--- config.mk ---
export PLATFORM = ihp-sg13g2
export DESIGN_NAME = keypad_scanner_flat
export DESIGN_NICKNAME = d
export VERILOG_FILES = /design/src/rtl/keypad_pkg.sv /design/src/rtl/keypad_scanner_if.sv /design/src/rtl/keypad_event_fifo.sv /design/src/rtl/keypad_scanner.sv /design/src/flat_wrapper.sv
export SDC_FILE = /design/constraint.sdc
export NUM_CORES = 1
export LEC_CHECK = 0
export BUFFER_PORTS_ARGS = -buffer_cell sg13g2_buf_2
export CAP_MARGIN = 20
export CELL_PAD_IN_SITES_DETAIL_PLACEMENT = 1
export CELL_PAD_IN_SITES_GLOBAL_PLACEMENT = 1
export CORE_MARGIN = 17
export CORE_UTILIZATION = 33
export DETAILED_ROUTE_END_ITERATION = 10
export PLACE_DENSITY = 0.54
export SLEW_MARGIN = 25
export SYNTH_ARGS = -nofsm -noshare
export SYNTH_HDL_FRONTEND = slang
export SYNTH_SLANG_ARGS = --single-unit
--- constraint.sdc ---
create_clock -name clk -period 3 [get_ports clk]
set_clock_uncertainty 0.1 [all_clocks]
set_input_delay 0.9 -clock clk [delete_from_list [all_inputs] [get_ports clk]]
set_output_delay 0.9 -clock clk [all_outputs]
set_load 0.01 [all_outputs]
--- src/rtl/keypad_pkg.sv ---
// Shared keypad types and constants: column reset pattern, event payload, default 4x4 ASCII layout.
package keypad_pkg;

    localparam int unsigned KEY_CODE_MAX_W = 8;

    // Column 0 driven out of reset; truncated to the column count by users.
    localparam logic [31:0] COL_RESET = 32'h0000_0001;

    typedef struct packed {
        logic                      press;
        logic [KEY_CODE_MAX_W-1:0] code;
    } key_event_t;

    // Code = col*4 + row for the standard 1-2-3-A / 4-5-6-B / 7-8-9-C / *-0-#-D layout.
    localparam logic [15:0][7:0] ASCII_MAP_4X4 = {
        8'h44, 8'h43, 8'h42, 8'h41,
        8'h23, 8'h39, 8'h36, 8'h33,
        8'h30, 8'h38, 8'h35, 8'h32,
        8'h2A, 8'h37, 8'h34, 8'h31
    };

    function automatic int unsigned clog2_min1(input int unsigned n);
        return (n < 2) ? 1 : $clog2(n);
    endfunction

endpackage

--- src/rtl/keypad_scanner_if.sv ---
// Key-event stream: valid/ready handshake carrying a key code and press/release flag.
interface keypad_scanner_if #(
    parameter int unsigned CODE_W = 4
);
    logic              ev_valid;
    logic              ev_ready;
    logic [CODE_W-1:0] ev_code;
    logic              ev_press;

    modport master (output ev_valid, ev_code, ev_press, input ev_ready);
    modport slave  (input ev_valid, ev_code, ev_press, output ev_ready);
endinterface

--- src/rtl/keypad_event_fifo.sv ---
// Synchronous event FIFO with registered head, valid/ready pop, and push accepted when full
// only if the head is popped in the same cycle.
module keypad_event_fifo
    import keypad_pkg::*;
#(
    parameter int unsigned WIDTH = 5,
    parameter int unsigned DEPTH = 4
) (
    input  logic             clk,
    input  logic             rst,
    input  logic             push_i,
    input  logic [WIDTH-1:0] wdata_i,
    output logic             drop_c,
    output logic             rvalid_o,
    output logic [WIDTH-1:0] rdata_o,
    input  logic             rready_i
);
    localparam int unsigned PTR_W = clog2_min1(DEPTH);
    localparam int unsigned CNT_W = $clog2(DEPTH) + 1;

    logic [WIDTH-1:0] mem_q [DEPTH];
    logic [PTR_W-1:0] wptr_q, rptr_q, rptr_d;
    logic [CNT_W-1:0] count_q, count_d, remain_c;
    logic             valid_q;
    logic [WIDTH-1:0] rdata_q, rdata_d;
    logic             full_c, do_pop_c, do_push_c;

    assign full_c    = (count_q == CNT_W'(DEPTH));
    assign do_pop_c  = valid_q & rready_i;
    assign do_push_c = push_i & (~full_c | do_pop_c);
    assign drop_c    = push_i & full_c & ~do_pop_c;
    assign rvalid_o  = valid_q;
    assign rdata_o   = rdata_q;

    // Head register follows the oldest entry; holds its last value once the FIFO drains.
    always_comb begin
        remain_c = count_q - CNT_W'(do_pop_c);
        count_d  = remain_c + CNT_W'(do_push_c);
        rptr_d   = rptr_q + PTR_W'(do_pop_c);
        rdata_d  = rdata_q;
        if (remain_c != '0) begin
            rdata_d = mem_q[rptr_d];
        end else if (do_push_c) begin
            rdata_d = wdata_i;
        end
    end

    always_ff @(posedge clk or posedge rst) begin
        if (rst) begin
            wptr_q  <= '0;
            rptr_q  <= '0;
            count_q <= '0;
            valid_q <= 1'b0;
            rdata_q <= '0;
        end else begin
            wptr_q  <= wptr_q + PTR_W'(do_push_c);
            rptr_q  <= rptr_d;
            count_q <= count_d;
            valid_q <= (count_d != '0);
            rdata_q <= rdata_d;
        end
    end

    always_ff @(posedge clk) begin
        if (do_push_c) begin
            mem_q[wptr_q] <= wdata_i;
        end
    end

endmodule

--- src/rtl/keypad_scanner.sv ---
// ROWS x COLS keypad scanner with per-key debounce, n-key rollover and an event FIFO.
// Define KEYPAD_SCANNER_RELEASE_EN to also queue release events.
module keypad_scanner
    import keypad_pkg::*;
#(
    parameter int unsigned ROWS       = 4,
    parameter int unsigned COLS       = 4,
    parameter int unsigned SCAN_DIV   = 16,
    parameter int unsigned DEBOUNCE   = 3,
    parameter int unsigned FIFO_DEPTH = 4
) (
    input  logic            clk,
    input  logic            rst,
    output logic [COLS-1:0] cols_o,
    input  logic [ROWS-1:0] rows_i,
    output logic            key_down_o,
    output logic            overflow_o,
    input  logic            ovf_clr_i,
    keypad_scanner_if.master ev
);
    localparam int unsigned NKEYS      = ROWS * COLS;
    localparam int unsigned CODE_W     = clog2_min1(NKEYS);
    localparam int unsigned PH_W       = clog2_min1(SCAN_DIV);
    localparam int unsigned CI_W       = clog2_min1(COLS);
    localparam int unsigned RW_W       = clog2_min1(ROWS);
    localparam int unsigned CNT_W      = clog2_min1(DEBOUNCE);
    localparam int unsigned EVAL_START = SCAN_DIV - ROWS;
    localparam int unsigned SAMPLE_PH  = SCAN_DIV - ROWS - 1;

`ifdef KEYPAD_SCANNER_RELEASE_EN
    localparam logic RELEASE_EN = 1'b1;
`else
    localparam logic RELEASE_EN = 1'b0;
`endif

    logic [PH_W-1:0]   phase_q;
    logic [CI_W-1:0]   col_idx_q;
    logic [COLS-1:0]   cols_q;
    logic [ROWS-1:0]   sync1_q, sync2_q, sample_q;
    logic [NKEYS-1:0]  state_q, state_d;
    logic [CNT_W-1:0]  cnt_q [NKEYS];
    logic [CNT_W-1:0]  cnt_d [NKEYS];
    logic              push_q, push_d;
    logic              pend_press_q, pend_press_d;
    logic [CODE_W-1:0] pend_code_q, pend_code_d;
    logic              key_down_q, overflow_q;
    logic              eval_c, drop_c;
    logic [RW_W-1:0]   row_c;
    logic [CODE_W-1:0] key_c;
    logic [CODE_W:0]   fifo_rdata_c;

    assign cols_o     = cols_q;
    assign key_down_o = key_down_q;
    assign overflow_o = overflow_q;

    // Column dwell counter, one-hot column rotation and row synchroniser/sampler.
    always_ff @(posedge clk or posedge rst) begin
        if (rst) begin
            phase_q   <= '0;
            col_idx_q <= '0;
            cols_q    <= COLS'(COL_RESET);
            sync1_q   <= '0;
            sync2_q   <= '0;
            sample_q  <= '0;
        end else begin
            sync1_q <= rows_i;
            sync2_q <= sync1_q;
            if (phase_q == PH_W'(SAMPLE_PH)) begin
                sample_q <= sync2_q;
            end
            if (phase_q == PH_W'(SCAN_DIV - 1)) begin
                phase_q   <= '0;
                cols_q    <= (cols_q << 1) | (cols_q >> (COLS - 1));
                col_idx_q <= (col_idx_q == CI_W'(COLS - 1)) ? '0 : col_idx_q + 1'b1;
            end else begin
                phase_q <= phase_q + 1'b1;
            end
        end
    end

    assign eval_c = (phase_q >= PH_W'(EVAL_START));
    assign row_c  = RW_W'(phase_q - PH_W'(EVAL_START));
    assign key_c  = CODE_W'(32'(col_idx_q) * ROWS + 32'(row_c));

    // One key judged per evaluation phase, so at most one flip/event per clock.
    always_comb begin
        state_d      = state_q;
        cnt_d        = cnt_q;
        push_d       = 1'b0;
        pend_press_d = pend_press_q;
        pend_code_d  = pend_code_q;
        if (eval_c) begin
            if (sample_q[row_c] == state_q[key_c]) begin
                cnt_d[key_c] = '0;
            end else if (cnt_q[key_c] == CNT_W'(DEBOUNCE - 1)) begin
                cnt_d[key_c]   = '0;
                state_d[key_c] = sample_q[row_c];
                push_d         = sample_q[row_c] | RELEASE_EN;
                pend_press_d   = sample_q[row_c];
                pend_code_d    = key_c;
            end else begin
                cnt_d[key_c] = cnt_q[key_c] + 1'b1;
            end
        end
    end

    always_ff @(posedge clk or posedge rst) begin
        if (rst) begin
            state_q      <= '0;
            for (int k = 0; k < int'(NKEYS); k++) begin
                cnt_q[k] <= '0;
            end
            push_q       <= 1'b0;
            pend_press_q <= 1'b0;
            pend_code_q  <= '0;
            key_down_q   <= 1'b0;
            overflow_q   <= 1'b0;
        end else begin
            state_q      <= state_d;
            cnt_q        <= cnt_d;
            push_q       <= push_d;
            pend_press_q <= pend_press_d;
            pend_code_q  <= pend_code_d;
            key_down_q   <= |state_q;
            overflow_q   <= drop_c | (overflow_q & ~ovf_clr_i);
        end
    end

    keypad_event_fifo #(
        .WIDTH (CODE_W + 1),
        .DEPTH (FIFO_DEPTH)
    ) u_fifo (
        .clk      (clk),
        .rst      (rst),
        .push_i   (push_q),
        .wdata_i  ({pend_press_q, pend_code_q}),
        .drop_c   (drop_c),
        .rvalid_o (ev.ev_valid),
        .rdata_o  (fifo_rdata_c),
        .rready_i (ev.ev_ready)
    );

    assign ev.ev_code  = fifo_rdata_c[CODE_W-1:0];
    // Press-only builds report every event as a press.
    assign ev.ev_press = fifo_rdata_c[CODE_W] | ~RELEASE_EN;

endmodule

--- src/flat_wrapper.sv ---
// flat-port wrapper written by rule: the top's interface ports become plain ports
module keypad_scanner_flat import keypad_pkg::*;
#(
    parameter int unsigned ROWS       = 4,
    parameter int unsigned COLS       = 4,
    parameter int unsigned SCAN_DIV   = 16,
    parameter int unsigned DEBOUNCE   = 3,
    parameter int unsigned FIFO_DEPTH = 4
)
  (clk, rst, cols_o, rows_i, key_down_o, overflow_o, ovf_clr_i, ev_ev_valid, ev_ev_code, ev_ev_press, ev_ev_ready);
  keypad_scanner_if #(.CODE_W(4)) ev_i ();
  input  logic clk;
  input  logic rst;
  output logic [COLS-1:0] cols_o;
  input  logic [ROWS-1:0] rows_i;
  output logic key_down_o;
  output logic overflow_o;
  input  logic ovf_clr_i;
  output wire logic [$bits(ev_i.ev_valid)-1:0] ev_ev_valid;
  output wire logic [$bits(ev_i.ev_code)-1:0] ev_ev_code;
  output wire logic [$bits(ev_i.ev_press)-1:0] ev_ev_press;
  input wire logic [$bits(ev_i.ev_ready)-1:0] ev_ev_ready;
  assign ev_ev_valid = ev_i.ev_valid;
  assign ev_ev_code = ev_i.ev_code;
  assign ev_ev_press = ev_i.ev_press;
  assign ev_i.ev_ready = ev_ev_ready;
  keypad_scanner #(.ROWS(ROWS), .COLS(COLS), .SCAN_DIV(SCAN_DIV), .DEBOUNCE(DEBOUNCE), .FIFO_DEPTH(FIFO_DEPTH)) u_core (.clk(clk), .rst(rst), .cols_o(cols_o), .rows_i(rows_i), .key_down_o(key_down_o), .overflow_o(overflow_o), .ovf_clr_i(ovf_clr_i), .ev(ev_i));
endmodule
After elaboration in Yosys (flattened, before gate mapping)
Memory sizes are Yosys's and may differ from the RTL's.
Index checks and enable logic that the tools add are counted.
- add/sub/neg operators: 9
- reductions and logical operators: 7
- eq/ne operators: 6
- bitwise gates (word level): 15
- $lt $le $gt $ge: 6
- mux-type cells: 24
- operators with widths (operator ; count):
    $mux W32 ; 2
    $and A32 B32 Y32 ; 1
    $bwmux W32 ; 1
    $not A32 Y32 ; 1
    $bwmux W16 ; 1
    $reduce_or A16 Y1 ; 1
    $mux W4 ; 3
    $bmux W2 S4 ; 1
    $demux W2 S4 ; 1
    $eq A4 B4 Y1 const B ; 2
    $mux W1 ; 8
    $mux W2 ; 4
    $reduce_bool A3 Y1 ; 2
    $and A1 B1 Y1 ; 5
    $ge A5 B5 Y1 const B ; 1
    $lt A4 B5 Y1 const B ; 1
    $lt A5 B1 Y1 const B ; 1
    $not A4 Y5 ; 1
    $add A2 B1 Y2 ; 2
    $add A2 B1 Y2 const B ; 2
    $add A4 B1 Y4 const B ; 1
    $add A4 B2 Y4 ; 1
    $bmux W1 S4 ; 1
    $demux W1 S4 ; 1
    16 further kinds ; 22
- input port bits: 8
- logic and storage cells: 101
- memories: 1
- bits in registers: 90
- memory bits (writable): 20
- memory list (name ; words ; bits a word ; read ports ; clocked after Yosys merged registers in ; write ports ; line ; RTL):
    u_core.u_fifo.mem_q ; 4 ; 5 ; 1 ; 0 ; 1 ; keypad_event_fifo.sv:21 ; logic [WIDTH-1:0] mem_q [DEPTH];

Depth between registers and ports, before layout
Gate-level depths: netlist of the first run.
- depth after elaboration: 11
- gate-level depth with buffers: 10

By module
A second synthesis of the first run with hierarchy kept.
- cells, all modules: 450
- area total of the unflattened synthesis: 10046.2 um^2
- by module, submodules not included (module ; area an instance (um^2) ; seq. area each (um^2) ; instances ; cells each):
    keypad_scanner ; 6720.5 ; 3821.1 ; 1 ; 315
    keypad_event_fifo ; 3325.7 ; 1616.6 ; 1 ; 135

Worst setup path after synthesis of the first run
No wires, ideal clock.
- path type: input-to-reg
- start point: input ev_ev_ready
- end point: register u_core.u_fifo.rdata_q[0] (netlist: u_core.u_fifo.rdata_o[0])
- path slack: 0.977 ns
- library setup time: 0.122 ns
- cell stages on the path: 5
- required time: 2.778 ns
- arrival time: 1.801 ns
- buffers on the path: 1
- path through: and2_1 -> buf_1 -> xnor2_1 -> mux4_1 -> mux2_1
- cells in the longest elaborated chain, start to end: 4
- elaborated cells on any way between the ends: 9
- those cells by class: add/sub (2); mux (1); bitwise (3); reduce/logical (2); memory (1)
- RTL lines (what ; line ; RTL):
    from (decl) ; flat_wrapper.sv:22 ; input wire logic [$bits(ev_i.ev_ready)-1:0] ev_ev_ready;
    $and A1 B1 Y1 * ; keypad_event_fifo.sv:29 ; assign do_pop_c = valid_q & rready_i;
    $add A2 B1 Y2, or another cell as far along ; keypad_event_fifo.sv:39 ; rptr_d = rptr_q + PTR_W'(do_pop_c);
    $mem_v2 Z4 W5, or another cell as far along ; n/a ;
    $mux W4 / $reduce_bool A2 Y1 (equally long branches) ; n/a ;
    to (signal assigned) ; keypad_event_fifo.sv:60 ; rdata_q <= rdata_d;
    to (decl) ; keypad_event_fifo.sv:25 ; logic [WIDTH-1:0] rdata_q, rdata_d;
Every way passes the cells marked *; elsewhere a longest branch is shown, timed or not.
A chain may end at the register's enable or synchronous reset.

Worst setup path after layout of the first run
- start point: register u_core.phase_q[0]
- end point: register u_core.cnt_q[8] in the netlist's numbering
- cells in the longest elaborated chain, start to end: 11
- elaborated cells on any way between the ends: 24
- those cells by class: add/sub (3); order compare (3); eq/ne (2); mux (12); bitwise (3); reduce/logical (1)
- RTL lines (what ; line ; RTL):
    from (decl) ; keypad_scanner.sv:36 ; logic [PH_W-1:0] phase_q;
    from (signal assigned) ; keypad_scanner.sv:76 ; phase_q <= phase_q + 1'b1;
    parallel branches: the longest is 11 deep, another holds $add A4 B2 Y4 ; n/a ;
    to (signal assigned) ; keypad_scanner.sv:120 ; cnt_q <= cnt_d;
    to (decl) ; keypad_scanner.sv:41 ; logic [CNT_W-1:0] cnt_q [NKEYS];
Several ways; the timed one is not identified. The select of a mux whose other input is x is not followed.

==> qor.txt, run 1 <==
initial antenna violation count: 0
Worst Path Required: 3.06 ns
clk slew on worst S/H paths: 0.03 ns
Core ar.: 28300 um2
final hold violations: 0
Seq/Total Area, Yosys: 53.7%
initial DRC count: 126
Power Density: 328 nW/um2
relative max-transition margin: 82.0%
Via density: 6.69
Num CTS Buffers: 17
Root Buffer Master: buf_8
Final ANT Viol Nets: 0
Final nets: 540
worst min path class: reg2reg
Well-Tap Cells: 0
Total GRT Usage: 5.59%
Remaining DRCs: 0
fmax: 474 MHz
Cell Rows: 44
design area: 10500 um2
HP Start: u_core.sync1_q[1]
TritonCTS clock tree: built
first-pass GRT wire length: 26400 um
Setup crit start: u_core.phase_q[0]
max-fanout violation count: 1
kind of critical path: reg2reg
number of global-route vias before repair: 3845
fin crit share: 70.3%
post-DP HPWL: 12700 um
failing checks: max-fanout violations
die area: 41800 um2
Yosys cell types: 34
largest net degree at the start of global routing: 17
maximum vdd drop: 4.62 mV
cts hold-fix bufs: 0
CP Launch Type: flop
CP Max Fanout: 8
synth-to-layout area growth: 9.14%
via count: 3590
IO Pins: 20
Setup TNS: 0 ns
post-synthesis cell count: 487
Mapped Area: 9590 um2
status: finished, violations left
DR pass1 iterations: 4
CP endpoint kind: flop
routed length per instance: 31.3 um
GPL Wtd Cong: 0.440
Num Clock Sinks: 105
Pleak: 1130 nW
# diodes: 0
RSZ-0062 raised after global routing: false
WL final: 16800 um
Die Ht: 204 um
Overflow after GRT: 0
#FFs+latches synth: 105
Clock Path Buffers: 2
synth warn: 1
share of cells above drive strength 1: 8.19%
post-synth top area share: 53.7%
max-cap violation count: 0
final core occ: 37.0%
Post-Layout Cell Count: 537
reg2reg start: u_core.phase_q[0]
Syn Area/Cell: 19.7 um2
crit path time final: 2.11 ns
Placed Instance Area: 9680 um2
Worst-Margin Slew: 0.451 ns
fin. max-slew vios: 0
Port Buffers: 18
Worst-Skew Late Latency: 0.31 ns
final setup vio count: 0
Starting Density: 33.9%
Die X: 204 um
Crit path arrival time: 2.17 ns
top post-synthesis cells by area: dfrbpq_1 (54%), mux4_1 (7.6%), mux2_1 (6.6%)
Placed Cells incl. Taps: 513
htree depth: 4
Post-CTS Resized: 0
Setup Buffers After CTS: 0
largest area contributor in the netlist: dfrbpq_1
Fillers: 1877
[synth_stat cells]
master and instances:
a21oi_1 7, a22oi_1 8, a21o_1 8, xnor2_1 13, nor3_2 2, nor3_1 11, nand2b_1 13, buf_16 1
nand3_1 15, or2_1 13, nor2_2 1, buf_2 15, inv_2 2, buf_4 3, and2_1 5, nor2b_1 2
mux2_1 35, nand4_1 5, dfrbpq_1 105, mux4_1 19, buf_1 20, and4_1 6, nand2_1 64, tiehi 1
or3_1 8, xor2_1 2, nor2_1 15, buf_8 3, nand2_2 1, a21oi_2 1, nor4_1 4, inv_1 16
nand3b_1 8, o21ai_1 55
[registers in the layout (all words and copies together), names as in the netlist, 3 cells and up]
register	flops
u_core.u_fifo.mem_q	16
u_core.state_q	16
u_core.sync1_q	4
u_core.pend_code_q	4
u_core.phase_q	4
u_core.u_fifo.rdata_o	4
u_core.sample_q	4
u_core.sync2_q	4
u_core.cols_o	4
u_core.u_fifo.count_q	3
u_core.cnt_q	32
[cell type report]
class                   count  area [um2]  area share (%)
clock buffers              17         749            7.16
clock inverters             7        38.1           0.364
inverters                  18         102           0.971
multi-input cells         321        3890            37.2
flip-flops and latches    105        5140            49.2
tie cells                  17         123            1.18
repair buffers             52         414            3.95
[final timing paths]
kind	endpoint	slack, ns	cells after the start
max in group asynchronous	u_core.cnt_q[31]	1.37	5
hold / removal	u_core.sync2_q[1]	0.09	0
setup reg to reg	u_core.cnt_q[8]	0.89	8
hold reg to reg	u_core.sync2_q[1]	0.09	0
min in group asynchronous	u_core.sync2_q[1]	0.99	3
setup / recovery	u_core.cnt_q[8]	0.89	8
[critical path, stage by stage, from the launching register on]
cell and delay (ns):
dfrbpq_1 0.21, buf_1 0.39, mux4_1 0.35, mux2_1 0.17, nor2_1 0.07, a22oi_1 0.16, buf_1 0.18, buf_1 0.19
o21ai_1 0.14
[report_power, final]
| group | switching [mW] | internal [mW] |
|---|---|---|
| combinational | 0.104 | 0.140 |
| sequential | 0.0257 | 1.94 |
| clock | 0.416 | 0.806 |
[through the flow]
stage | power (mW) | worst slack [ns] | hold slack [ns]
finish | 3.43 | 0.892 | 0.0925
global route | 3.54 | 0.712 | 0.0975
CTS | 3.47 | 0.874 | 0.0931
detailed placement | 2.23 | 0.828 | 0.0858
global placement | 2.23 | 0.857 | 0.0859
floorplan | 2.19 | 0.254 | 0.0836
[kinds of logic after synthesis]
kind of cell | synth area share (%)
buf+inv | 5.66
xor+xnor | 2.27
simple gates | 16.2
compound gates | 7.98
mux | 14.2
flops | 53.7
other cells | 0.0757
[metal layers]
metal | vias to the layer above | wire (um) | track usage (%) | part of all wire (%)
Metal1 | 1874 | - | - | -
Metal2 | 1665 | 9070 | 13.9 | 54
Metal3 | 51 | 7340 | 8.84 | 44
Metal4 | 0 | 380 | 0.181 | 2.3
Metal5 | - | 0 | 0 | 0
[placed cells by master (no fill, tap or decap), drive strengths merged]
| master | count |
|---|---|
| mux2 | 35 |
| buf | 69 |
| and2 | 5 |
| nor3 | 13 |
| nand3 | 15 |
| nor2 | 16 |
| xor2 | 2 |
| xnor2 | 13 |
| nor4 | 4 |
| nand2b | 13 |
| nand4 | 5 |
| a21o | 8 |
| o21ai | 55 |
| a21oi | 8 |
| inv | 25 |
| nand2 | 65 |
| or3 | 8 |
| dfrbpq | 105 |
| nand3b | 8 |
| and4 | 6 |
| a22oi | 8 |
| or2 | 13 |
| nor2b | 2 |
| mux4 | 19 |
| tiehi | 17 |
Power figures use the tool's default switching activity.
==> run 2, diff against run 1 <==
- clock period: 3 -> 2.2 ns (I/O delays scaled with it)
==> run 2 against run 1 <==
The flow still finishes with violations (max-fanout violations). Fmax increased by 8.6%. Combinational power grew 37%. Count of clock-buffer cells in the layout did not move. Critical path depth fell by 1. Cell count increased by 1.9%. Setup slack got worse by 0.63 ns. Total power up 36%. Sequential power rose by 36%. Non-clock buffer count grew 10. First-iteration DRC count rose by 22%. Core utilization is 0.33 points higher. Critical endpoint is now u_core.cnt_q[15]. Largest power group unchanged. Highest routed layer unchanged.
==> qor.txt, run 2 (synthesis gave the netlist of run 1 again) <==
HP Start: u_core.sync1_q[3]
fin. max-slew vios: 0 (unchanged)
Root Buffer Master: buf_8
CP Launch Type: flop
CP endpoint kind: flop
Top delay family on crit path: compound AO/OA/AOI/OAI gates
hold path endpoint: u_core.sync2_q[3]
crit path time final: 1.94 ns (-0.167 ns)
relative max-transition margin: 82.3% (+0.33 points)
most flop-heavy register: u_core.cnt_q
reg2reg start: u_core.phase_q[0]
max reg flops: 32 (unchanged)
share of cells above drive strength 1: 8.59% (+0.40 points)
Metal3 Resource Use GR: 9.21% (+0.37 points)
status: finished, violations left
IO Pins: 20 (unchanged)
maximum vdd drop: 25.1 mV (+440%)
clk slew on worst S/H paths: 0.03 ns (about the same)
largest net degree at the start of global routing: 17 (unchanged)
Pleak: 1130 nW (-0.30%)
GPL Wtd Cong: 0.440 (unchanged)
crit-path cells: buf_8 -> mux4_1 -> mux2_1 -> xnor2_1 -> a22oi_1 -> buf_1 -> o21ai_1
Crit path arrival time: 2.01 ns (-0.16 ns)
failing checks: max-fanout violations
CP Max Fanout: 8 (unchanged)
commonest non-fill, non-tap cell in the layout: dfrbpq_1
number of global-route vias before repair: 3867 (+0.57%)
Setup TNS: 0 ns (unchanged)
routed length per instance: 30.7 um (-1.9%)
die area: 41800 um2 (unchanged)
R2R Path End: u_core.cnt_q[15]
final setup vio count: 0 (unchanged)
TritonCTS clock tree: built
initial antenna violation count: 0 (unchanged)
WL final: 16800 um (-0.11%)
Hold WS: 0.0928 ns (+0.000332 ns)
commonest non-fill, non-tap cells in the layout: dfrbpq_1 (105), nand2_1 (64), o21ai_1 (55), buf_1 (40), mux2_1 (35)
Die Ht: 204 um (unchanged)
Worst Path Required: 2.27 ns (-0.79 ns)
Clock Path Buffers: 2 (unchanged)
via count: 3590 (unchanged)
post-DP HPWL: 12900 um (+1.6%)
Starting Density: 33.9% (unchanged)
max-fanout violation count: 1 (unchanged)
CP max stage delay: 0.35 ns (-0.04 ns)
final hold violations: 0 (unchanged)
Core ar.: 28300 um2 (unchanged)
Post-CTS Resized: 0 (unchanged)
biggest regs: u_core.cnt_q (32), u_core.state_q (16), u_core.u_fifo.mem_q (16)
Worst-Margin Slew: 0.443 ns (-0.00828 ns)
synth-to-layout area growth: 10.1%
kind of critical path: reg2reg
fmax: 515 MHz (+8.6%)
Metal2 usage: 13.8% (-0.074 points)
Power Density: 442 nW/um2 (+35%)
critical path depth: 7 (-1)
Well-Tap Cells: 0 (unchanged)
Metal4 global-route usage: 0% (-0.18 points)
Worst-Skew Late Latency: 0.30 ns (about the same)
WP buf/inv: 2 (-1)
cts hold-fix bufs: 0 (unchanged)
Remaining DRCs: 0 (unchanged)
Setup Buffers After CTS: 0 (unchanged)
CP max stage cell: a22oi_1
worst min path class: reg2reg
Port Buffers: 18 (unchanged)
Final ANT Viol Nets: 0 (unchanged)
htree depth: 4 (unchanged)
fin crit share: 88.2% (+18 points)
Total GRT Usage: 5.64% (+0.049 points)
DR pass1 iterations: 4 (unchanged)
max-cap violation count: 0 (unchanged)
# diodes: 0 (unchanged)
Overflow after GRT: 0 (unchanged)
hold path depth: 0 (unchanged)
gr busiest metal: Metal2
Num Clock Sinks: 105 (unchanged)
Final nets: 550 (+1.9%)
R2R Setup Slk: 0.26 ns (-0.63 ns)
r2r worst-path depth: 7 (-1)
Num CTS Buffers: 17 (unchanged)
Die X: 204 um (unchanged)
Cell Rows: 44 (unchanged)
RSZ-0062 raised after global routing: false
Via density: 6.56 (-1.8%)
first-pass GRT wire length: 26900 um (+1.6%)
initial DRC count: 154 (+22%)
run 2: cell types whose count changed in the layout (fill, tap and decap cells not counted), sizes merged:
cell / before / now
buf: 69 / 79
run 2: layout make-up:
cell class,instances,area [um2]
multi-input cells,321,3890
tie cells,17,123
clock inverters,7,38.1
flip-flops and latches,105,5140
inverters,18,103
fillers,1881,17700
repair buffers,62,504
clock buffers,17,749
run 2: where the power goes:
part           switching, mW  internal [mW]
clock network          0.550           1.10
logic                  0.142          0.192
registers             0.0361           2.65
run 2: how the worst max path moves through the flow:
stage / start / endpoint / slack, ns
after floorplan: ev_ev_ready / u_core.u_fifo.rdata_o[0] / 0.42
after CTS: u_core.phase_q[0] / u_core.cnt_q[20] / 0.22
final: u_core.phase_q[0] / u_core.cnt_q[15] / 0.26
after detailed placement: u_core.phase_q[0] / u_core.pend_code_q[0] / 0.24
after global placement: u_core.phase_q[0] / u_core.pend_code_q[1] / 0.26
after global routing: u_core.phase_q[0] / u_core.pend_code_q[1] / 0.1
run 2: metal layers:
| metal | wire length, um | up-vias |
|---|---|---|
| Metal3 | 7460 | 25 |
| Metal5 | 0 | - |
| Metal2 | 9160 | 1667 |
| Metal1 | - | 1898 |
| Metal4 | 147 | 0 |
run 2: through the flow:
step	power [mW]	instance area [um2]	cells	worst slack [ns]	util, %
detailed placement	3.04	9770	523	0.240	34.6
global placement	3.04	9770	523	0.262	34.6
global route	4.82	10600	547	0.0989	37.4
finish	4.67	10600	547	0.260	37.4
floorplan	2.98	9710	503	0.417	-
CTS	4.72	10600	547	0.217	37.4
